Note: the PDK is modified. The flow below ran on IHP SG13G2 with a modified .lib file, in which the cells' delays, pin capacitances and power were randomly rescaled. The results are therefore not those of the original IHP SG13G2. The other PDK files (.lef, .gds, wire RC) are unchanged.

[config.mk]
export PLATFORM = ihp-sg13g2
export DESIGN_NAME = nn_digit_sequencer
export DESIGN_NICKNAME = d
export VERILOG_FILES = /design/src/rtl/nn_digit_sequencer.sv
export SDC_FILE = /design/constraint.sdc
export NUM_CORES = 1
export LEC_CHECK = 0
export BUFFER_PORTS_ARGS = -buffer_cell sg13g2_buf_2
export CAP_MARGIN = 20
export CORE_UTILIZATION = 45
export CTS_CLUSTER_DIAMETER = 150
export DETAILED_ROUTE_END_ITERATION = 12
export LIB_FILES = /design/modified/sg13g2_stdcell_typ_1p20V_25C.lib
export PLACE_DENSITY = 0.66
export SETUP_SLACK_MARGIN = 0.2
export SLEW_MARGIN = 10
export SYNTH_ARGS = -nofsm -noshare
export SYNTH_HDL_FRONTEND = slang
export SYNTH_SLANG_ARGS = --single-unit
[constraint.sdc]
create_clock -name clk -period 1.3 [get_ports clk]
set_input_delay 0.195 -clock clk [delete_from_list [all_inputs] [get_ports clk]]
set_output_delay 0.195 -clock clk [all_outputs]
set_load 0.03 [all_outputs]
[src/rtl/nn_digit_sequencer.sv]
// nn_digit_sequencer
//
// Puts neural-network classification results on the 7-segment display path.
// Result digits come in over a valid/ready handshake and wait in a small FIFO.
// Each digit then drives the BCD input of display_controller for exactly
// HOLD_CYCLES clocks. Queued digits follow each other with no blank gap, and
// BLANK_CODE is shown whenever nothing is pending.
//
// Ports:
//   clk          in   system clock, rising edge
//   rst_n        in   asynchronous active-low reset (sync release upstream)
//   res_digit    in   [3:0] result digit, BCD 0-9
//   res_valid    in   res_digit valid this cycle
//   res_ready    out  a result can be accepted (combinational: FIFO not full)
//   clr_flags    in   synchronous clear of drop_flag
//   disp_digit   out  [3:0] digit to display_controller.gpio_digit
//   disp_active  out  high while a real digit is shown
//   bad_digit    out  one-cycle pulse: an accepted result was > 9 and discarded
//   drop_flag    out  sticky: res_valid seen while res_ready was low
//   fifo_count   out  entries currently buffered

module nn_digit_sequencer #(
    parameter int unsigned HOLD_CYCLES = 50_000_000,
    parameter int unsigned FIFO_DEPTH  = 4,
    parameter logic [3:0]  BLANK_CODE  = 4'hF
) (
    input  logic                               clk,
    input  logic                               rst_n,
    input  logic [3:0]                         res_digit,
    input  logic                               res_valid,
    output logic                               res_ready,
    input  logic                               clr_flags,
    output logic [3:0]                         disp_digit,
    output logic                               disp_active,
    output logic                               bad_digit,
    output logic                               drop_flag,
    output logic [$clog2(FIFO_DEPTH+1)-1:0]    fifo_count
);

    localparam int unsigned PtrW  = $clog2(FIFO_DEPTH);
    localparam int unsigned CntW  = $clog2(FIFO_DEPTH + 1);
    localparam int unsigned HoldW = $clog2(HOLD_CYCLES);

    localparam logic [CntW-1:0]  FullCount = CntW'(FIFO_DEPTH);
    localparam logic [HoldW-1:0] HoldLast  = HoldW'(HOLD_CYCLES - 1);

    typedef enum logic [0:0] {
        StIdle,
        StShow
    } state_e;

    // ------------------------------------------------------------------
    // Registers
    // ------------------------------------------------------------------
    state_e            state_q, state_d;
    logic [HoldW-1:0]  hold_q, hold_d;
    logic [3:0]        digit_q, digit_d;
    logic              active_q, active_d;
    logic              bad_q, bad_d;
    logic              drop_q, drop_d;
    logic [PtrW-1:0]   wr_ptr_q, wr_ptr_d;
    logic [PtrW-1:0]   rd_ptr_q, rd_ptr_d;
    logic [CntW-1:0]   cnt_q, cnt_d;
    logic [3:0]        mem_q [FIFO_DEPTH];

    logic              xfer;
    logic              push;
    logic              pop;
    logic              fifo_nonempty;

    // ------------------------------------------------------------------
    // Handshake and FIFO write side
    // ------------------------------------------------------------------
    // Ready ignores a same-cycle pop, so a full FIFO never takes a push.
    assign res_ready     = (cnt_q != FullCount);
    assign fifo_nonempty = (cnt_q != '0);
    assign xfer          = res_valid && res_ready;
    assign push          = xfer && (res_digit <= 4'd9);

    always_comb begin
        bad_d    = xfer && (res_digit > 4'd9);
        wr_ptr_d = wr_ptr_q;
        rd_ptr_d = rd_ptr_q;
        if (push) begin
            wr_ptr_d = wr_ptr_q + PtrW'(1);
        end
        if (pop) begin
            rd_ptr_d = rd_ptr_q + PtrW'(1);
        end
        cnt_d = cnt_q + CntW'(push) - CntW'(pop);

        // Set has priority over clear.
        drop_d = drop_q;
        if (res_valid && !res_ready) begin
            drop_d = 1'b1;
        end else if (clr_flags) begin
            drop_d = 1'b0;
        end
    end

    // ------------------------------------------------------------------
    // Display FSM
    // ------------------------------------------------------------------
    always_comb begin
        state_d  = state_q;
        hold_d   = hold_q;
        digit_d  = digit_q;
        active_d = active_q;
        pop      = 1'b0;

        case (state_q)
            StIdle: begin
                if (fifo_nonempty) begin
                    pop      = 1'b1;
                    hold_d   = '0;
                    digit_d  = mem_q[rd_ptr_q];
                    active_d = 1'b1;
                    state_d  = StShow;
                end
            end
            StShow: begin
                if (hold_q == HoldLast) begin
                    if (fifo_nonempty) begin
                        // Chain straight into the next digit, no blank gap.
                        pop     = 1'b1;
                        hold_d  = '0;
                        digit_d = mem_q[rd_ptr_q];
                    end else begin
                        digit_d  = BLANK_CODE;
                        active_d = 1'b0;
                        state_d  = StIdle;
                    end
                end else begin
                    hold_d = hold_q + HoldW'(1);
                end
            end
            default: begin
                digit_d  = BLANK_CODE;
                active_d = 1'b0;
                state_d  = StIdle;
            end
        endcase
    end

    // ------------------------------------------------------------------
    // State registers
    // ------------------------------------------------------------------
    always_ff @(posedge clk or negedge rst_n) begin
        if (!rst_n) begin
            state_q  <= StIdle;
            hold_q   <= '0;
            digit_q  <= BLANK_CODE;
            active_q <= 1'b0;
            bad_q    <= 1'b0;
            drop_q   <= 1'b0;
            wr_ptr_q <= '0;
            rd_ptr_q <= '0;
            cnt_q    <= '0;
        end else begin
            state_q  <= state_d;
            hold_q   <= hold_d;
            digit_q  <= digit_d;
            active_q <= active_d;
            bad_q    <= bad_d;
            drop_q   <= drop_d;
            wr_ptr_q <= wr_ptr_d;
            rd_ptr_q <= rd_ptr_d;
            cnt_q    <= cnt_d;
        end
    end

    // Storage needs no reset: entries are only read while cnt_q says they are valid.
    always_ff @(posedge clk) begin
        if (push) begin
            mem_q[wr_ptr_q] <= res_digit;
        end
    end

    // ------------------------------------------------------------------
    // Outputs
    // ------------------------------------------------------------------
    assign disp_digit  = digit_q;
    assign disp_active = active_q;
    assign bad_digit   = bad_q;
    assign drop_flag   = drop_q;
    assign fifo_count  = cnt_q;

endmodule

[ihp-sg13g2_excerpts/config.mk]
# Excerpt of ihp-sg13g2/config.mk
# A value set with ?= is a default, which the design's own settings replace.
export DONT_USE_CELLS += \
sg13g2_lgcp_1 \
sg13g2_sighold \
sg13g2_slgcp_1 \
sg13g2_dfrbp_2
export CORE_MARGIN ?= 17.5
export PLACE_DENSITY ?= 0.65
export MIN_ROUTING_LAYER    ?= Metal2
export MAX_ROUTING_LAYER    ?= Metal5
[ihp-sg13g2_excerpts/tech.lef]
# Excerpt of ihp-sg13g2/lef/sg13g2_tech.lef
LAYER Metal2
  TYPE ROUTING ;
  DIRECTION VERTICAL ;
  PITCH 0.48 ;
  WIDTH 0.20 ;
END Metal2
LAYER Metal3
  TYPE ROUTING ;
  DIRECTION HORIZONTAL ;
  PITCH 0.42 ;
  WIDTH 0.20 ;
END Metal3
LAYER Metal4
  TYPE ROUTING ;
  DIRECTION VERTICAL ;
  PITCH 0.48 ;
  WIDTH 0.20 ;
END Metal4
LAYER Metal5
  TYPE ROUTING ;
  DIRECTION HORIZONTAL ;
  PITCH 0.42 ;
  WIDTH 0.20 ;
END Metal5
# Excerpt of ihp-sg13g2/lef/sg13g2_stdcell.lef
SITE CoreSite
  CLASS CORE ;
  SIZE 0.48 BY 3.78 ;
END CoreSite
[ihp-sg13g2_excerpts/setRC.tcl]
# Excerpt of ihp-sg13g2/setRC.tcl
# kohm/um and pF/um, for estimates until the routed wires are extracted.
set_layer_rc -layer Metal2 -resistance 2.53519E-03 -capacitance 1.69121E-04
set_layer_rc -layer Metal3 -resistance 1.54329E-03 -capacitance 1.82832E-04
set_layer_rc -layer Metal4 -resistance 6.31424E-04 -capacitance 1.66454E-04
set_layer_rc -layer Metal5 -resistance 6.84051E-04 -capacitance 8.57431E-05
set_wire_rc -signal -resistance 2.07259E-03 -capacitance 1.73072E-04
set_wire_rc -clock -resistance 2.48603E-03 -capacitance 1.44812E-04
[ihp-sg13g2_excerpts/modified/cells.lib]
/* modified .lib: these are not the original PDK's values */
/* Excerpt of the modified library that the flow read. It holds, for a selection of cell families,
   the type with the most total area after synthesis (run 1). Some cells of the worst setup path
   after layout (run 1) are included. Delay tables are given for some arcs of that path, cut to the
   rows and columns near its slews and loads. The other tables are samples, cut to their first index
   points. Everything else is left out. */
/* /design/modified/sg13g2_stdcell_typ_1p20V_25C.lib (modified) */
library (sg13g2_stdcell_typ_1p20V_25C) {
  delay_model : table_lookup;
  capacitive_load_unit (1,pf);
  leakage_power_unit : "1pW";
  time_unit : "1ns";
  voltage_unit : "1V";
  nom_voltage : 1.2;
  power_lut_template (POWER_7x7ds1) {
    variable_1 : input_transition_time;
    variable_2 : total_output_net_capacitance;
  }
  lu_table_template (TIMING_DELAY_7x7ds1) {
    variable_1 : input_net_transition;
    variable_2 : total_output_net_capacitance;
  }
  power_lut_template (passive_POWER_7x1ds1) {
    variable_1 : input_transition_time;
  }
  cell (sg13g2_a21oi_1) {
    area : 9.072;
    cell_leakage_power : 64.1071;
    pin (Y) {
      direction : "output";
      function : "!((A1*A2)+B1)";
      timing () {
        related_pin : "A1";
        timing_sense : negative_unate;
        timing_type : combinational;
        cell_rise (TIMING_DELAY_7x7ds1) {
          index_1 ("0.0186, 0.0966");
          index_2 ("0.001, 0.0234, 0.039");
          values ( \
            "0.0464411, 0.176916, 0.266049", \
            "0.0719213, 0.20905, 0.298603" \
          );
        }
      }
    }
    pin (A1) {
      direction : "input";
      capacitance : 0.00280295;
      rise_capacitance : 0.00277691;
      fall_capacitance : 0.00282899;
    }
    pin (A2) {
      direction : "input";
      capacitance : 0.00283603;
      rise_capacitance : 0.00287911;
      fall_capacitance : 0.00279294;
    }
    pin (B1) {
      direction : "input";
      capacitance : 0.00267681;
      rise_capacitance : 0.00274238;
      fall_capacitance : 0.00261124;
    }
  }
  cell (sg13g2_and3_1) {
    area : 12.7008;
    cell_leakage_power : 124.663;
    pin (X) {
      direction : "output";
      function : "(A*B*C)";
    }
    pin (A) {
      direction : "input";
      capacitance : 0.00284001;
      rise_capacitance : 0.00283203;
      fall_capacitance : 0.00284797;
    }
    pin (B) {
      direction : "input";
      capacitance : 0.00281614;
      rise_capacitance : 0.00286331;
      fall_capacitance : 0.00276896;
    }
    pin (C) {
      direction : "input";
      capacitance : 0.00282518;
      rise_capacitance : 0.0028858;
      fall_capacitance : 0.00276455;
    }
  }
  cell (sg13g2_and4_2) {
    area : 16.3296;
    pin (X) {
      direction : "output";
      function : "(A*B*C*D)";
      timing () {
        related_pin : "D";
        timing_sense : positive_unate;
        timing_type : combinational;
        cell_rise (TIMING_DELAY_7x7ds1) {
          index_1 ("0.0186, 0.0966");
          index_2 ("0.001, 0.0468");
          values ( \
            "0.201588, 0.320329", \
            "0.23592, 0.355109" \
          );
        }
      }
    }
    pin (A) {
      direction : "input";
      capacitance : 0.00265851;
      rise_capacitance : 0.00264874;
      fall_capacitance : 0.00266829;
    }
    pin (B) {
      direction : "input";
      capacitance : 0.00279169;
      rise_capacitance : 0.00283553;
      fall_capacitance : 0.00274786;
    }
    pin (C) {
      direction : "input";
      capacitance : 0.00278924;
      rise_capacitance : 0.00284344;
      fall_capacitance : 0.00273503;
    }
    pin (D) {
      direction : "input";
      capacitance : 0.00279675;
      rise_capacitance : 0.0028615;
      fall_capacitance : 0.002732;
    }
  }
  cell (sg13g2_buf_1) {
    area : 7.2576;
    cell_leakage_power : 118.039;
    pin (X) {
      direction : "output";
      function : "A";
    }
    pin (A) {
      direction : "input";
      capacitance : 0.00230866;
      rise_capacitance : 0.00233858;
      fall_capacitance : 0.00227873;
    }
  }
  cell (sg13g2_buf_2) {
    area : 9.072;
    pin (X) {
      direction : "output";
      function : "A";
      timing () {
        related_pin : "A";
        timing_sense : positive_unate;
        timing_type : combinational;
        cell_fall (TIMING_DELAY_7x7ds1) {
          index_1 ("0.0186, 0.0966, 0.174");
          index_2 ("0.001, 0.0468");
          values ( \
            "0.0506696, 0.101731", \
            "0.0807828, 0.132924", \
            "0.100581, 0.154303" \
          );
        }
      }
    }
    pin (A) {
      direction : "input";
      capacitance : 0.00267165;
      rise_capacitance : 0.00271626;
      fall_capacitance : 0.00262703;
    }
  }
  cell (sg13g2_dfrbpq_1) {
    area : 48.9888;
    cell_leakage_power : 336.941;
    pin (Q) {
      direction : "output";
      function : "IQ";
    }
    pin (CLK) {
      direction : "input";
      capacitance : 0.00301895;
      rise_capacitance : 0.00323659;
      fall_capacitance : 0.00276504;
      internal_power () {
        rise_power (passive_POWER_7x1ds1) {
          index_1 ("0.0186, 0.0966, 0.174");
          values ( \
            "0.00916884, 0.00884821, 0.00887013" \
          );
        }
      }
    }
    pin (D) {
      direction : "input";
      capacitance : 0.00154739;
      rise_capacitance : 0.00153639;
      fall_capacitance : 0.00155839;
    }
    pin (RESET_B) {
      direction : "input";
      capacitance : 0.00554446;
      rise_capacitance : 0.00555528;
      fall_capacitance : 0.00553543;
    }
    ff (IQ,IQN) {
      clear : "RESET_B'";
      clocked_on : "CLK";
      next_state : "D";
    }
  }
  cell (sg13g2_dfrbpq_2) {
    area : 50.8032;
    pin (Q) {
      direction : "output";
      function : "IQ";
      timing () {
        related_pin : "CLK";
        timing_sense : non_unate;
        timing_type : rising_edge;
        cell_rise (TIMING_DELAY_7x7ds1) {
          index_1 ("0.0186, 0.0966, 0.174");
          index_2 ("0.001, 0.0468");
          values ( \
            "0.120585, 0.172256", \
            "0.14762, 0.199285", \
            "0.166115, 0.217768" \
          );
        }
      }
    }
    pin (CLK) {
      direction : "input";
      capacitance : 0.00302918;
      rise_capacitance : 0.00324719;
      fall_capacitance : 0.00277482;
    }
    pin (D) {
      direction : "input";
      capacitance : 0.00155138;
      rise_capacitance : 0.00154053;
      fall_capacitance : 0.00156223;
    }
    pin (RESET_B) {
      direction : "input";
      capacitance : 0.00559248;
      rise_capacitance : 0.00560378;
      fall_capacitance : 0.00558308;
    }
    ff (IQ,IQN) {
      clear : "RESET_B'";
      clocked_on : "CLK";
      next_state : "D";
    }
  }
  cell (sg13g2_inv_1) {
    area : 5.4432;
    cell_leakage_power : 66.1534;
    pin (Y) {
      direction : "output";
      function : "!(A)";
      timing () {
        related_pin : "A";
        timing_sense : negative_unate;
        timing_type : combinational;
        cell_rise (TIMING_DELAY_7x7ds1) {
          index_1 ("0.0186, 0.0966, 0.174");
          index_2 ("0.001, 0.0234");
          values ( \
            "0.0164518, 0.0679175", \
            "0.0318667, 0.101903", \
            "0.0395674, 0.128824" \
          );
        }
      }
    }
    pin (A) {
      direction : "input";
      capacitance : 0.00217926;
      rise_capacitance : 0.00221859;
      fall_capacitance : 0.00213994;
    }
  }
  cell (sg13g2_mux2_1) {
    area : 18.144;
    cell_leakage_power : 201.998;
    pin (X) {
      direction : "output";
      function : "(!S*A0)+(S*A1)";
      timing () {
        related_pin : "A0";
        timing_sense : positive_unate;
        timing_type : combinational;
        cell_rise (TIMING_DELAY_7x7ds1) {
          index_1 ("0.0186, 0.0966");
          index_2 ("0.001, 0.0234, 0.039");
          values ( \
            "0.06221, 0.117818, 0.152772", \
            "0.0901744, 0.146045, 0.181074" \
          );
        }
      }
      internal_power () {
        related_pin : "S";
        rise_power (POWER_7x7ds1) {
          index_1 ("0.0186, 0.0966, 0.174");
          index_2 ("0.001, 0.0234");
          values ( \
            "0.00508299, 0.00529613", \
            "0.00503184, 0.00523417", \
            "0.00501437, 0.00517705" \
          );
        }
      }
    }
    pin (A0) {
      direction : "input";
      capacitance : 0.00289177;
      rise_capacitance : 0.00293593;
      fall_capacitance : 0.0028476;
    }
    pin (A1) {
      direction : "input";
      capacitance : 0.00299999;
      rise_capacitance : 0.00304398;
      fall_capacitance : 0.00295601;
    }
    pin (S) {
      direction : "input";
      capacitance : 0.00525232;
      rise_capacitance : 0.00530045;
      fall_capacitance : 0.00520419;
    }
  }
  cell (sg13g2_nand3_1) {
    area : 9.072;
    cell_leakage_power : 57.542;
    pin (Y) {
      direction : "output";
      function : "!(A*B*C)";
      timing () {
        related_pin : "A";
        timing_sense : negative_unate;
        timing_type : combinational;
        cell_fall (TIMING_DELAY_7x7ds1) {
          index_1 ("0.0186, 0.0966, 0.174");
          index_2 ("0.001, 0.0234");
          values ( \
            "0.0571085, 0.234316", \
            "0.0902468, 0.282205", \
            "0.111323, 0.328028" \
          );
        }
      }
    }
    pin (A) {
      direction : "input";
      capacitance : 0.00267819;
      rise_capacitance : 0.00271164;
      fall_capacitance : 0.00264473;
    }
    pin (B) {
      direction : "input";
      capacitance : 0.00279883;
      rise_capacitance : 0.00289687;
      fall_capacitance : 0.00270079;
    }
    pin (C) {
      direction : "input";
      capacitance : 0.00277063;
      rise_capacitance : 0.00288323;
      fall_capacitance : 0.00265802;
    }
  }
  cell (sg13g2_nor2_1) {
    area : 7.2576;
    cell_leakage_power : 51.4126;
    pin (Y) {
      direction : "output";
      function : "!(A+B)";
    }
    pin (A) {
      direction : "input";
      capacitance : 0.00279743;
      rise_capacitance : 0.00277121;
      fall_capacitance : 0.00282365;
    }
    pin (B) {
      direction : "input";
      capacitance : 0.00268554;
      rise_capacitance : 0.00275335;
      fall_capacitance : 0.00261771;
    }
  }
  cell (sg13g2_nor4_2) {
    area : 21.7728;
    pin (Y) {
      direction : "output";
      function : "!(A+B+C+D)";
      timing () {
        related_pin : "A";
        timing_sense : negative_unate;
        timing_type : combinational;
        cell_rise (TIMING_DELAY_7x7ds1) {
          index_1 ("0.0186, 0.0966, 0.174");
          index_2 ("0.001, 0.0468, 0.078");
          values ( \
            "0.0878512, 0.30503, 0.45069", \
            "0.107961, 0.325575, 0.471758", \
            "0.121118, 0.341007, 0.487356" \
          );
        }
      }
    }
    pin (A) {
      direction : "input";
      capacitance : 0.00529817;
      rise_capacitance : 0.00523696;
      fall_capacitance : 0.00535937;
    }
    pin (B) {
      direction : "input";
      capacitance : 0.00525979;
      rise_capacitance : 0.00524383;
      fall_capacitance : 0.00527574;
    }
    pin (C) {
      direction : "input";
      capacitance : 0.0052183;
      rise_capacitance : 0.00524414;
      fall_capacitance : 0.00519245;
    }
    pin (D) {
      direction : "input";
      capacitance : 0.00509125;
      rise_capacitance : 0.00526119;
      fall_capacitance : 0.00492132;
    }
  }
  cell (sg13g2_o21ai_1) {
    area : 9.072;
    cell_leakage_power : 84.8488;
    pin (Y) {
      direction : "output";
      function : "!((A1+A2)*B1)";
      timing () {
        related_pin : "A1";
        timing_sense : negative_unate;
        timing_type : combinational;
        cell_rise (TIMING_DELAY_7x7ds1) {
          index_1 ("0.0186, 0.0966");
          index_2 ("0.001, 0.0234, 0.039");
          values ( \
            "0.0561469, 0.187847, 0.278027", \
            "0.0800926, 0.215067, 0.305484" \
          );
        }
      }
      internal_power () {
        related_pin : "B1";
        rise_power (POWER_7x7ds1) {
          index_1 ("0.0186, 0.0966");
          index_2 ("0.001, 0.0234, 0.039");
          values ( \
            "0.000932116, 0.00121478, 0.00121058", \
            "0.000847703, 0.00108487, 0.00110632" \
          );
        }
      }
    }
    pin (A1) {
      direction : "input";
      capacitance : 0.00273096;
      rise_capacitance : 0.00280599;
      fall_capacitance : 0.00265593;
    }
    pin (A2) {
      direction : "input";
      capacitance : 0.00270589;
      rise_capacitance : 0.00285731;
      fall_capacitance : 0.00255446;
    }
    pin (B1) {
      direction : "input";
      capacitance : 0.0025998;
      rise_capacitance : 0.00267269;
      fall_capacitance : 0.00252691;
    }
  }
  cell (sg13g2_or2_1) {
    area : 9.072;
    cell_leakage_power : 93.0649;
    pin (X) {
      direction : "output";
      function : "(A+B)";
      timing () {
        related_pin : "A";
        timing_sense : positive_unate;
        timing_type : combinational;
        cell_rise (TIMING_DELAY_7x7ds1) {
          index_1 ("0.0186, 0.0966, 0.174");
          index_2 ("0.001, 0.0234, 0.039");
          values ( \
            "0.040584, 0.0880855, 0.119357", \
            "0.0673419, 0.11522, 0.14653", \
            "0.0845978, 0.133102, 0.164382" \
          );
        }
      }
    }
    pin (A) {
      direction : "input";
      capacitance : 0.0021725;
      rise_capacitance : 0.00216418;
      fall_capacitance : 0.00218081;
    }
    pin (B) {
      direction : "input";
      capacitance : 0.00202147;
      rise_capacitance : 0.00206708;
      fall_capacitance : 0.00197584;
    }
  }
  cell (sg13g2_tiehi) {
    area : 7.2576;
    cell_leakage_power : 38.3236;
    pin (L_HI) {
      direction : "output";
      function : "1";
    }
  }
  cell (sg13g2_xnor2_1) {
    area : 14.5152;
    cell_leakage_power : 128.546;
    pin (Y) {
      direction : "output";
      function : "!(A^B)";
      timing () {
        related_pin : "A";
        timing_sense : non_unate;
        timing_type : combinational;
        cell_rise (TIMING_DELAY_7x7ds1) {
          index_1 ("0.0186, 0.0966, 0.174");
          index_2 ("0.001, 0.0234, 0.039");
          values ( \
            "0.070171, 0.240475, 0.356488", \
            "0.1057, 0.281972, 0.398454", \
            "0.127771, 0.317813, 0.435301" \
          );
        }
      }
    }
    pin (A) {
      direction : "input";
      capacitance : 0.00466609;
      rise_capacitance : 0.00469363;
      fall_capacitance : 0.00463854;
    }
    pin (B) {
      direction : "input";
      capacitance : 0.0042233;
      rise_capacitance : 0.00424098;
      fall_capacitance : 0.00420562;
    }
  }
}
Results with the modified .lib:
# Cells and area after synthesis (run 1), for the excerpt's cell types

Instances and area:

| cell type                     | number | area of all instances (µm²) |
|---|---|---|
| dfrbpq_1                      | 57     | 2,792.4 |
| mux2_1                        | 19     | 344.7 |
| o21ai_1                       | 27     | 244.9 |
| nand3_1                       | 24     | 217.7 |
| xnor2_1                       | 7      | 101.6 |
| inv_1                         | 16     | 87.1 |
| and3_1                        | 6      | 76.2 |
| a21oi_1                       | 8      | 72.6 |
| buf_1                         | 10     | 72.6 |
| nor2_1                        | 10     | 72.6 |
| or2_1                         | 6      | 54.4 |
| nor4_2                        | 1      | 21.8 |
| buf_2                         | 2      | 18.1 |
| and4_2                        | 1      | 16.3 |
| tiehi                         | 1      | 7.3 |
| types not in the excerpt (17) | 89     | 990.6 |
| total                         | 284    | 5,190.9 |

# Slew, load and delay along the final worst setup path (run 1)

Extracted parasitics: loads include the wires, and delays are computed at the effective capacitance, not at the whole load.

Kind: reg2reg
Launch clock arrival: 0.2663 ns

Arc by arc:

| cell type | timing arc | edges        | input wire delay (ns) | input slew (ns) | output load (pF) | arc delay (ns) |
|---|---|---|---|---|---|---|
| dfrbpq_2  | CLK to Q   | rise to rise | 0.0000                | 0.0258          | 0.0099           | 0.1331 |
| and4_2    | D to X     | rise to rise | 0.0001                | 0.0249          | 0.0098           | 0.2271 |
| nand3_1   | A to Y     | rise to fall | 0.0002                | 0.0646          | 0.0053           | 0.1127 |
| buf_2     | A to X     | fall to fall | 0.0000                | 0.0962          | 0.0124           | 0.0936 |
| nor4_2    | A to Y     | fall to rise | 0.0002                | 0.0276          | 0.0157           | 0.1599 |
| nand4_1   | C to Y     | rise to fall | 0.0002                | 0.1561          | 0.0066           | 0.2153 |
| buf_2     | A to X     | fall to fall | 0.0000                | 0.1542          | 0.0276           | 0.1261 |
| and3_1    | A to X     | fall to fall | 0.0006                | 0.0476          | 0.0069           | 0.1061 |
| a21oi_1   | A1 to Y    | fall to rise | 0.0001                | 0.0415          | 0.0023           | 0.0614 |

Arrival time: 1.5030 ns
Required time: 1.4767 ns
Setup slack: -0.0262 ns

Results with the modified .lib:
==> results.py, run 1 <==
metrics = {
    "outcome": {
        "status": "complete, but fails checks",
        "failing_checks": "fanout limit, setup timing",
    },
    "floorplanning": {
        "chipWidth_um": 142,
        "design.die.area_um2": 20300,
        "nWellTaps": 0,
        "fp-row-count": 28,
        "design.core.area_um2": 11300,
        "start_util_pct": 45.8,
        "die_height_um": 142,
        "top_level_ports": 19,
    },
    "synth": {
        "synth-seq-cells": 57,
        "synth_ff_type": "dfrbpq_1",
        "synthDominantCellAreaShare_pct": 53.8,
        "synth.yosys.warnings": 1,
        "netlist-cell-type-count": 32,
        "synthTopCellsByCount": "dfrbpq_1, o21ai_1, nand3_1",
        "syn_area_um2": 5190,
        "yosys.cell_count.top_type": "dfrbpq_1",
        "syn_inst": 284,
        "synth_seq_area_share_pct": 53.8,
        "synth.largest_area_cell": "dfrbpq_1",
        "yosys-top-cells-area": "dfrbpq_1, mux2_1, o21ai_1, nand3_1, nand4_1",
        "synth.avg_cell_area_um2": 18.3,
    },
    "clock_network": {
        "ctsRootBufferMaster": "buf_4",
        "cts.reportedPaths.clkPinSlew_ps": 30,
        "cts_max_level": 4,
        "clkLatencyLatePin_ps": 270,
        "cts_made_buffers": 17,
        "clock-sinks": 57,
        "clk_path_buf_depth": 2,
        "tritoncts": "done",
        "cts_hold_buffers": 0,
    },
    "sta": {
        "worst_clock_skew_ps": 4.33,
        "tns_ps": -33.3,
        "setup_repair_after_global_routing_missed_its_margin": "true",
        "period_share_pct": 102,
        "max-slew-margin-rel_pct": 91.9,
        "timing_worst_slew_pin_value_ps": 202,
        "timing_max_transition_violations_final": 0,
        "fin_crit_ps": 1330,
        "fanout_violations": 1,
        "hold_ws_ps": 66.7,
        "final.setup.worst_slack_ps": -26.2,
        "finalSetupViolCount": 3,
        "final_hold_viol_count": 0,
        "maxClockFrequency_mhz": 754,
    },
    "setup_path": {
        "cp_slowest_cell": "and4_2",
        "timing.critical_path.max_delay_family": "simple AND/OR/NAND/NOR gates",
        "timing.critical_path.required_ps": 1480,
        "worst_setup_path_end_kind": "flop",
        "worst_setup_sp_type": "flop",
        "critical_path.startpoint": "hold_q[15]",
        "arrival_ps": 1500,
        "largest_stage_delay_on_the_critical_path_ps": 230,
        "critPathBufInv": 2,
        "crit-reg2reg-launch": "hold_q[15]",
        "critPathMostFrequentCell": "buf_2",
        "crit_fanout": 5,
        "critical_path_class": "reg2reg",
        "crit_path_cell_trace": "and4_2 > nand3_1 > buf_2 > nor4_2 > nand4_1 > buf_2 > and3_1 > a21oi_1",
    },
    "route": {
        "drt-vias-per-instance": 5.90,
        "drt-wirelength-per-cell_um": 22.5,
        "num_vias": 2468,
        "starting_drc_count_in_detailed_routing": 117,
        "detailedRoute.firstPassIterationCount": 4,
        "drt_wl_total_mm": 9.39,
        "count_of_unresolved_drc_violations_after_routing": 0,
        "remaining_number_of_nets_flagged_by_the_antenna_check_after_routing": 0,
    },
    "power_and_ir_drop": {
        "power.static_leakage_nw": 235,
        "power_density_nw_per_um2": 618,
        "internal_power_mw": 3.18,
        "netSwitchingFraction_pct": 23.9,
        "pwr-share-clk_pct": 29.6,
        "power.ir.vdd_worst_v": 0.00676,
        "seqPwrFrac_pct": 59.2,
        "combinational_group_share_of_total_power_pct": 11.2,
        "power.switching_mw": 1.00,
    },
    "grt": {
        "grt_first_pass_wirelength_mm": 15.2,
        "overall_global_routing_resource_usage_pct": 6.75,
        "initial_antenna_violation_count": 0,
        "overflow": 0,
        "grt_start_max_net_pins": 17,
        "grt_pass1_vias": 2476,
    },
    "finish": {
        "finalInstanceArea_um2": 6770,
        "num_antenna_cells": 0,
        "multiInputGateArea_um2": 2290,
        "final_net_count": 413,
        "layout-area-overhead-vs-synth_pct": 30.5,
        "layout-drive-gt1-share_pct": 23.9,
        "fillers": 571,
        "finalCoreUtilization_pct": 59.8,
        "layout.area.seq_um2": 2810,
    },
    "placement": {
        "dp_hpwl_mm": 6.54,
        "placement.cell_area_um2": 5740,
        "globalplace.congestion": 0.468,
        "dpl_worst_slack_ps": -46.6,
        "io_buffer_count": 18,
    },
    "min_path": {
        "min-delay-start": "res_valid",
        "holdCritPathClass": "in2reg",
    },
    "job": {
        "cap_viol_max_count": 0,
    },
}
[flip-flops by register name, summed over array words and instances (netlist names)]
signal,flops
rd_ptr_q,2
wr_ptr_q,2
state_q,1
fifo_count,3
bad_digit,1
hold_q,26
drop_flag,1
disp_digit,4
disp_active,1
mem_q,16
[metrics by stage]
stage	power [mW]	cells
2_1_floorplan	2.76	299
4_1_cts	4.19	397
3_3_place_gp	2.92	348
3_5_place_dp	2.94	348
5_1_grt	4.39	418
6_report	4.18	418
[power groups by stage]
stage,clock (mW),sequential [mW],combinational [mW]
after CTS,1.26,2.47,0.456
after floorplan,0,2.49,0.277
after detailed placement,0,2.49,0.452
after global placement,0,2.48,0.437
after global routing,1.35,2.51,0.529
final,1.24,2.48,0.469
[area by class of cell]
cell class	instances	share of cell area (%)
sequential	57	41.5
multi-input combinational	198	33.8
clock inverter	8	0.643
clock buffer	24	6.72
inverter	16	1.34
timing repair buffer	99	14.3
tie	16	1.71
[logic make-up (layout without fill, tap and decap cells)]
| kind of cell | after synthesis | after routing | synth area share, % |
|---|---|---|---|
| other | 1 | 16 | 0.140 |
| multiplexers | 23 | 23 | 9.58 |
| AND/OR/NAND/NOR | 126 | 126 | 23.3 |
| flip-flops | 57 | 57 | 53.8 |
| AO/OA/AOI/OAI | 41 | 41 | 7.55 |
| XOR/XNOR | 8 | 8 | 2.24 |
| buffers and inverters | 28 | 147 | 3.43 |
[path summary, 6_finish.rpt]
kind	end	slack, ps	depth (start not counted)
max	hold_q[14]	-30	8
min reg2reg	disp_digit[3]	210	2
min	bad_digit	70	3
max reg2reg	hold_q[14]	-30	8
min in group asynchronous	disp_digit[0]	100	1
max in group asynchronous	hold_q[5]	820	3
[metal layers]
metal / vias up / track usage [%] / wire, um
Metal5: - / 0 / 0
Metal4: 0 / 0.0692 / 330
Metal3: 59 / 10.3 / 3900
Metal2: 1108 / 17.5 / 5160
Metal1: 1301 / - / -
[worst reg2reg max path: stages, from the launching register on]
cell      delay [ps]
dfrbpq_2         130
and4_2           230
nand3_1          110
buf_2             90
nor4_2           160
nand4_1          220
buf_2            130
and3_1           110
a21oi_1           60
[cell usage in the layout (no fill, tap or decap), drive strengths merged, types with 5 or more instances in the layout]
cell type / netlist / layout
nand2b: 12 / 12
o21ai: 27 / 27
buf: 12 / 123
inv: 16 / 24
dfrbpq: 57 / 57
xnor2: 7 / 7
and3: 6 / 6
tiehi: 1 / 16
nor3: 6 / 6
nand2: 23 / 23
nand4: 17 / 17
nor4: 5 / 5
a21oi: 8 / 8
mux2: 19 / 19
or2: 6 / 6
nor2: 10 / 10
nand3: 24 / 24
[what timing repair did]
item	in CTS	in global routing
setup buffers	17	21
resized for setup	25	22
endpoints found under the setup margin	32	42
pin swaps	21	26
(Power assumes the default switching activity.)
==> run 2, diff against run 1 <==
- ABC_AREA: not set -> 1
- SKIP_LAST_GASP: not set -> 1
Results with the modified .lib:
==> results.py, run 2 <==
metrics = {
    "outcome": {
        "status": "complete, but fails checks",
        "failing_checks": "fanout limit",
    },
    "synth": {
        "yosys-top-cells-area": "dfrbpq_1, nor2_1, inv_1, a21oi_1, nor3_1",
        "synth_ff_type": "dfrbpq_1",
        "syn_inst": 409,
        "post_synth_mux_area_share_pct": 0,
        "synth.avg_cell_area_um2": 13.8,
        "synth_compound_gate_area_share_pct": 12.8,
        "synthTopCellsByCount": "inv_1, nor2_1, dfrbpq_1",
        "netlist-cell-type-count": 28,
        "syn_area_um2": 5620,
        "synth_xor_area_share_pct": 1.29,
        "synth.yosys.warnings": 1,
        "synth.largest_area_cell": "dfrbpq_1",
        "synth_seq_area_share_pct": 49.6,
        "synthDominantCellAreaShare_pct": 49.6,
        "dominant_combinational_cell_family_by_area_after_synthesis": "simple AND/OR/NAND/NOR gates",
        "yosys.area_share.simple_pct": 24.9,
        "synth-seq-cells": 57,
        "yosys.cell_count.top_type": "inv_1",
    },
    "sta": {
        "period_share_pct": 83.1,
        "timing_worst_slew_pin_value_ps": 218,
        "tns_ps": 0,
        "final.setup.worst_slack_ps": 220,
        "setup_repair_after_global_routing_missed_its_margin": "true",
        "worst_clock_skew_ps": 4.38,
        "timing_max_transition_violations_final": 0,
        "fin_crit_ps": 1080,
        "fanout_violations": 1,
        "maxClockFrequency_mhz": 926,
        "final_hold_viol_count": 0,
        "finalSetupViolCount": 0,
        "max-slew-margin-rel_pct": 91.3,
    },
    "clock_network": {
        "ctsRootBufferMaster": "buf_4",
        "cts.reportedPaths.clkPinSlew_ps": 30,
        "cts_made_buffers": 17,
        "clk_path_buf_depth": 2,
        "clock-sinks": 57,
        "cts_max_level": 4,
        "tritoncts": "done",
        "cts_hold_buffers": 0,
        "clkLatencyLatePin_ps": 270,
    },
    "route": {
        "drt_wl_total_mm": 9.19,
        "num_vias": 2619,
        "drt-wirelength-per-cell_um": 18.9,
        "count_of_unresolved_drc_violations_after_routing": 0,
        "remaining_number_of_nets_flagged_by_the_antenna_check_after_routing": 0,
        "detailedRoute.firstPassIterationCount": 5,
        "drt-vias-per-instance": 5.38,
        "starting_drc_count_in_detailed_routing": 95,
    },
    "setup_path": {
        "crit-reg2reg-capture": "fifo_count[2]",
        "worst_r2r_path_depth": 14,
        "timing.critical_path.required_ps": 1490,
        "r2r_slack_ps": 220,
        "crit-reg2reg-launch": "hold_q[21]",
        "arrival_ps": 1270,
        "crit_fanout": 4,
        "crit_path_cell_trace": "nor2b_2 > nand2_2 > nor3_2 > inv_1 > nor3_2 > nor2b_2 > nor3_2 > nor2_1 > nor2_1 > inv_1 > nor2_2 > nor2b_2 > nor2b_1 > nor2_1",
        "worst_setup_sp_type": "flop",
        "worst_setup_path_end_kind": "flop",
        "critical_path_class": "reg2reg",
        "cp_slowest_cell": "dfrbpq_2",
        "largest_stage_delay_on_the_critical_path_ps": 140,
    },
    "grt": {
        "grt_pass1_vias": 2703,
        "overall_global_routing_resource_usage_pct": 6.28,
        "grt_first_pass_wirelength_mm": 15.4,
        "initial_antenna_violation_count": 0,
        "grt_start_max_net_pins": 17,
        "overflow": 0,
    },
    "placement": {
        "dp_hpwl_mm": 6.86,
        "dpl_worst_slack_ps": 102,
        "io_buffer_count": 18,
        "globalplace.congestion": 0.502,
    },
    "finish": {
        "layout.cells.most_common": "inv_1",
        "final_net_count": 490,
        "layout-area-overhead-vs-synth_pct": 17.0,
        "registers.top_by_ff_count": "hold_q",
        "layout-drive-gt1-share_pct": 20.3,
        "num_antenna_cells": 0,
        "finalCoreUtilization_pct": 53.9,
        "fillers": 732,
        "most-common-layout-cells": "inv_1, nor2_1, a21oi_1, dfrbpq_1, buf_2",
        "layout.area.seq_um2": 2800,
        "multiInputGateArea_um2": 2250,
        "largest_reg_flops": 26,
    },
    "floorplanning": {
        "nWellTaps": 0,
        "start_util_pct": 46.1,
        "fp-row-count": 29,
        "chipWidth_um": 147,
        "design.die.area_um2": 21600,
        "top_level_ports": 19,
        "design.core.area_um2": 12200,
        "die_height_um": 147,
    },
    "job": {
        "cap_viol_max_count": 0,
    },
    "min_path": {
        "min-delay-start": "res_valid",
        "worst_hold_path.endpoint": "drop_flag",
        "holdCritPathClass": "in2reg",
        "min_path_cells": 3,
    },
    "power_and_ir_drop": {
        "power_density_nw_per_um2": 700,
        "power.static_leakage_nw": 258,
        "power.ir.vdd_worst_v": 0.00812,
    },
}
-- run 2: cell types whose count changed in the layout (fill, tap and decap cells not counted), sizes merged, moves of 19 or more --
cell / delta
a21oi: +44
buf: -56
nor2: +86
nand3: -23
mux2: -19
nor3: +25
inv: +80
-- run 2: worst max-delay path by stage --
stage                     depth (start not counted)          from       endpoint  slack (ps)
after floorplan                                  14    hold_q[22]  fifo_count[2]         330
after global placement                           11  res_digit[2]    mem_q[1][2]         160
after detailed placement                         11  res_digit[2]    mem_q[1][2]         100
after CTS                                        11    hold_q[21]     hold_q[15]         200
after global routing                             14    hold_q[17]  fifo_count[2]         150
final                                            14    hold_q[21]  fifo_count[2]         220
-- run 2: what timing repair did --
item / 4_1_cts / 5_1_grt
setup buffers: 0 / 8
setup endpoints to repair: 0 / 26
gates resized for setup: 0 / 24
-- run 2: kinds of logic (layout without fill, tap and decap cells) --
kind of cell / after synthesis / count (layout)
AOI/OAI and AO/OA: 77 / 77
buffers and inverters: 108 / 171
xor gates and xnor gates: 5 / 5
and+or+nand+nor: 161 / 161
DFF: 57 / 57
other: 1 / 16
-- run 2: cell type report --
class | count | area share [%]
Multi-Input combinational cell | 243 | 34.2
Inverter | 104 | 9.04
Sequential cell | 57 | 42.6
Timing Repair Buffer | 43 | 5.49
Clock buffer | 24 | 6.92
Tie cell | 16 | 1.76
-- run 2: layer usage --
metal	routed length [um]	global-route usage (%)	part of all wire [%]
Metal5	0	0	0
Metal4	140	0	1.5
Metal3	3820	9.92	42
Metal2	5220	15.9	57
-- run 2: power breakdown --
| part | internal [mW] | total (mW) | switching (mW) |
|---|---|---|---|
| combinational | 0.228 | 0.755 | 0.527 |
| sequential | 2.48 | 2.65 | 0.172 |
| clock | 0.645 | 1.20 | 0.554 |
| total | 3.35 | 4.61 | 1.25 |
-- run 2: worst max-delay path: cells and delay by family (launching register included) --
family	cells	cell delay [ps]
buffers and inverters	2	80
DFF	1	140
and+or+nand+nor	12	770
-- run 2: stage by stage --
stage	hold WS, ps	power [mW]	cell area, um2	cells
floorplan	206	3.16	5730	424
global placement	211	3.38	5980	455
detailed placement	214	3.41	5980	455
CTS	65.9	4.63	6430	479
global route	69.4	4.89	6580	487
finish	84.6	4.61	6580	487
==> run 3, diff against run 2 <==
- clock period: 1.3 -> 0.9 ns (I/O delays scaled with it)
Results with the modified .lib:
==> results.py, run 3 (same netlist as run 2, synthesis figures left out) <==
metrics = {
    "clock_network": {
        "cts_made_buffers": 17,
        "clkLatencyLatePin_ps": 270,
        "cts_max_level": 4,
        "cts_hold_buffers": 0,
        "clk_path_buf_depth": 2,
        "clock-sinks": 57,
        "tritoncts": "done",
        "ctsRootBufferMaster": "buf_4",
        "cts.reportedPaths.clkPinSlew_ps": 30,
    },
    "grt": {
        "grt_start_max_net_pins": 17,
        "overflow": 0,
        "initial_antenna_violation_count": 0,
        "grt_first_pass_wirelength_mm": 18.6,
        "overall_global_routing_resource_usage_pct": 7.38,
        "grt_pass1_vias": 3117,
    },
    "sta": {
        "max-slew-margin-rel_pct": 92.0,
        "setup_repair_after_global_routing_missed_its_margin": "true",
        "finalSetupViolCount": 33,
        "final.setup.worst_slack_ps": -174,
        "fin_crit_ps": 1070,
        "period_share_pct": 119,
        "timing_max_transition_violations_final": 0,
        "worst_clock_skew_ps": 10.0,
        "timing_worst_slew_pin_value_ps": 201,
        "maxClockFrequency_mhz": 931,
        "final_hold_viol_count": 0,
        "fanout_violations": 1,
    },
    "power_and_ir_drop": {
        "power_density_nw_per_um2": 888,
        "post-layout-total-power_mw": 7.31,
        "power.ir.vdd_worst_v": 0.0115,
        "power.static_leakage_nw": 218,
    },
    "setup_path": {
        "arrival_ps": 1250,
        "crit_path_cell_trace": "nor2b_2 > nand2_2 > nor3_2 > inv_2 > nor3_2 > nor2b_2 > buf_1 > nor4_1 > nor2_2 > inv_1 > nor2_2 > nor2b_2 > nor2b_1 > nor2_1",
        "crit_fanout": 4,
        "timing.critical_path.required_ps": 1080,
        "worst_setup_sp_type": "flop",
        "critPathBufInv": 3,
        "largest_stage_delay_on_the_critical_path_ps": 130,
        "worst_setup_path_end_kind": "flop",
        "critPathMostFrequentCell": "nor2b_2",
        "timing.critical_path.max_delay_family": "simple AND/OR/NAND/NOR gates",
        "critical_path_class": "reg2reg",
        "cp_slowest_cell": "dfrbpq_2",
    },
    "finish": {
        "largest_reg_flops": 26,
        "stdcell_count": 614,
        "layout.cells.most_common": "buf_1",
        "final_net_count": 609,
        "registers.top_by_ff_count": "hold_q",
        "num_antenna_cells": 0,
        "layout-area-overhead-vs-synth_pct": 46.3,
        "most-common-layout-cells": "buf_1, inv_1, nor2_1, dfrbpq_1, nor2_2",
        "layout-drive-gt1-share_pct": 37.8,
    },
    "route": {
        "drt-vias-per-instance": 5.11,
        "wirelength_metal2_mm": 6.85,
        "num_vias": 3140,
        "routed-wl-metal3_mm": 4.19,
        "drt-wirelength-per-cell_um": 18.5,
        "drt_wl_total_mm": 11.4,
        "metal4RoutedLength_um": 337,
        "detailedRoute.firstPassIterationCount": 4,
        "remaining_number_of_nets_flagged_by_the_antenna_check_after_routing": 0,
        "count_of_unresolved_drc_violations_after_routing": 0,
        "starting_drc_count_in_detailed_routing": 207,
    },
    "min_path": {
        "holdCritPathClass": "in2reg",
    },
    "placement": {
        "dp_hpwl_mm": 7.71,
        "dpl_worst_slack_ps": -133,
        "globalplace.congestion": 0.496,
        "placed_cells_incl_taps": 537,
        "io_buffer_count": 18,
    },
    "floorplanning": {
        "fp-row-count": 29,
        "design.core.area_um2": 12200,
        "start_util_pct": 46.1,
        "chipWidth_um": 147,
        "top_level_ports": 19,
        "design.die.area_um2": 21600,
        "nWellTaps": 0,
        "die_height_um": 147,
    },
    "job": {
        "cap_viol_max_count": 0,
    },
    "outcome": {
        "failing_checks": "fanout limit, setup timing",
        "status": "complete, but fails checks",
    },
}
run 3: cell count changes in the layout (fill, tap and decap cells not counted), sizes merged:
cell	before	now
inv	104	112
buf	67	186
run 3: power by group:
part | internal [mW] | switching [mW] | total [mW]
registers | 3.60 | 0.278 | 3.87
logic | 0.617 | 1.03 | 1.65
clock network | 0.956 | 0.830 | 1.79
total | 5.17 | 2.14 | 7.31
run 3: cell type report:
class / count / area [um2]
fillers: 619 / 3980
flip-flops and latches: 57 / 2810
multi-input cells: 243 / 2670
repair buffers: 162 / 1490
inverters: 104 / 648
clock buffers: 24 / 455
tie cells: 16 / 116
clock inverters: 8 / 43.5
run 3: layer usage:
metal   part of all wire (%)  up-vias  track usage [%]
Metal5                     0        -                0
Metal4                   3.0        0                0
Metal3                    37       80             10.3
Metal2                    60     1352             20.5
Metal1                     -     1708                -
run 3: repair_timing:
| item | in CTS | in global routing |
|---|---|---|
| resized for setup | 75 | 57 |
| pin swaps | 17 | 25 |
| endpoints found under the setup margin | 56 | 59 |
| gates cloned | 0 | 0 |
| setup buffers | 32 | 13 |
run 3: worst paths after layout:
check	from	to	slack, ps	cells past startpoint
worst min register to register	disp_active	disp_active	220	2
worst max-delay path	hold_q[21]	fifo_count[2]	-170	14
worst max register to register	hold_q[21]	fifo_count[2]	-170	14
min in group asynchronous	rst_n	disp_digit[3]	60	1
worst min-delay path	res_valid	drop_flag	30	3
max in group asynchronous	rst_n	hold_q[12]	590	3
run 3: worst register-to-register path, delay by kind of cell, from the launching register on:
kind	cells	stage delay [ps]
flip-flops	1	130
buffers and inverters	3	120
AND/OR/NAND/NOR	11	730
run 3: metrics by stage:
step | hold WS (ps) | util [%] | TNS [ps] | instance area [um2]
after floorplan | 205 | - | -131 | 5880
after global placement | 214 | 55.7 | -2080 | 6790
after detailed placement | 214 | 55.7 | -2420 | 6790
after CTS | 12.6 | 64.7 | -2480 | 7890
after global routing | 16.8 | 67.4 | -6440 | 8230
final | 27.0 | 67.4 | -3420 | 8230
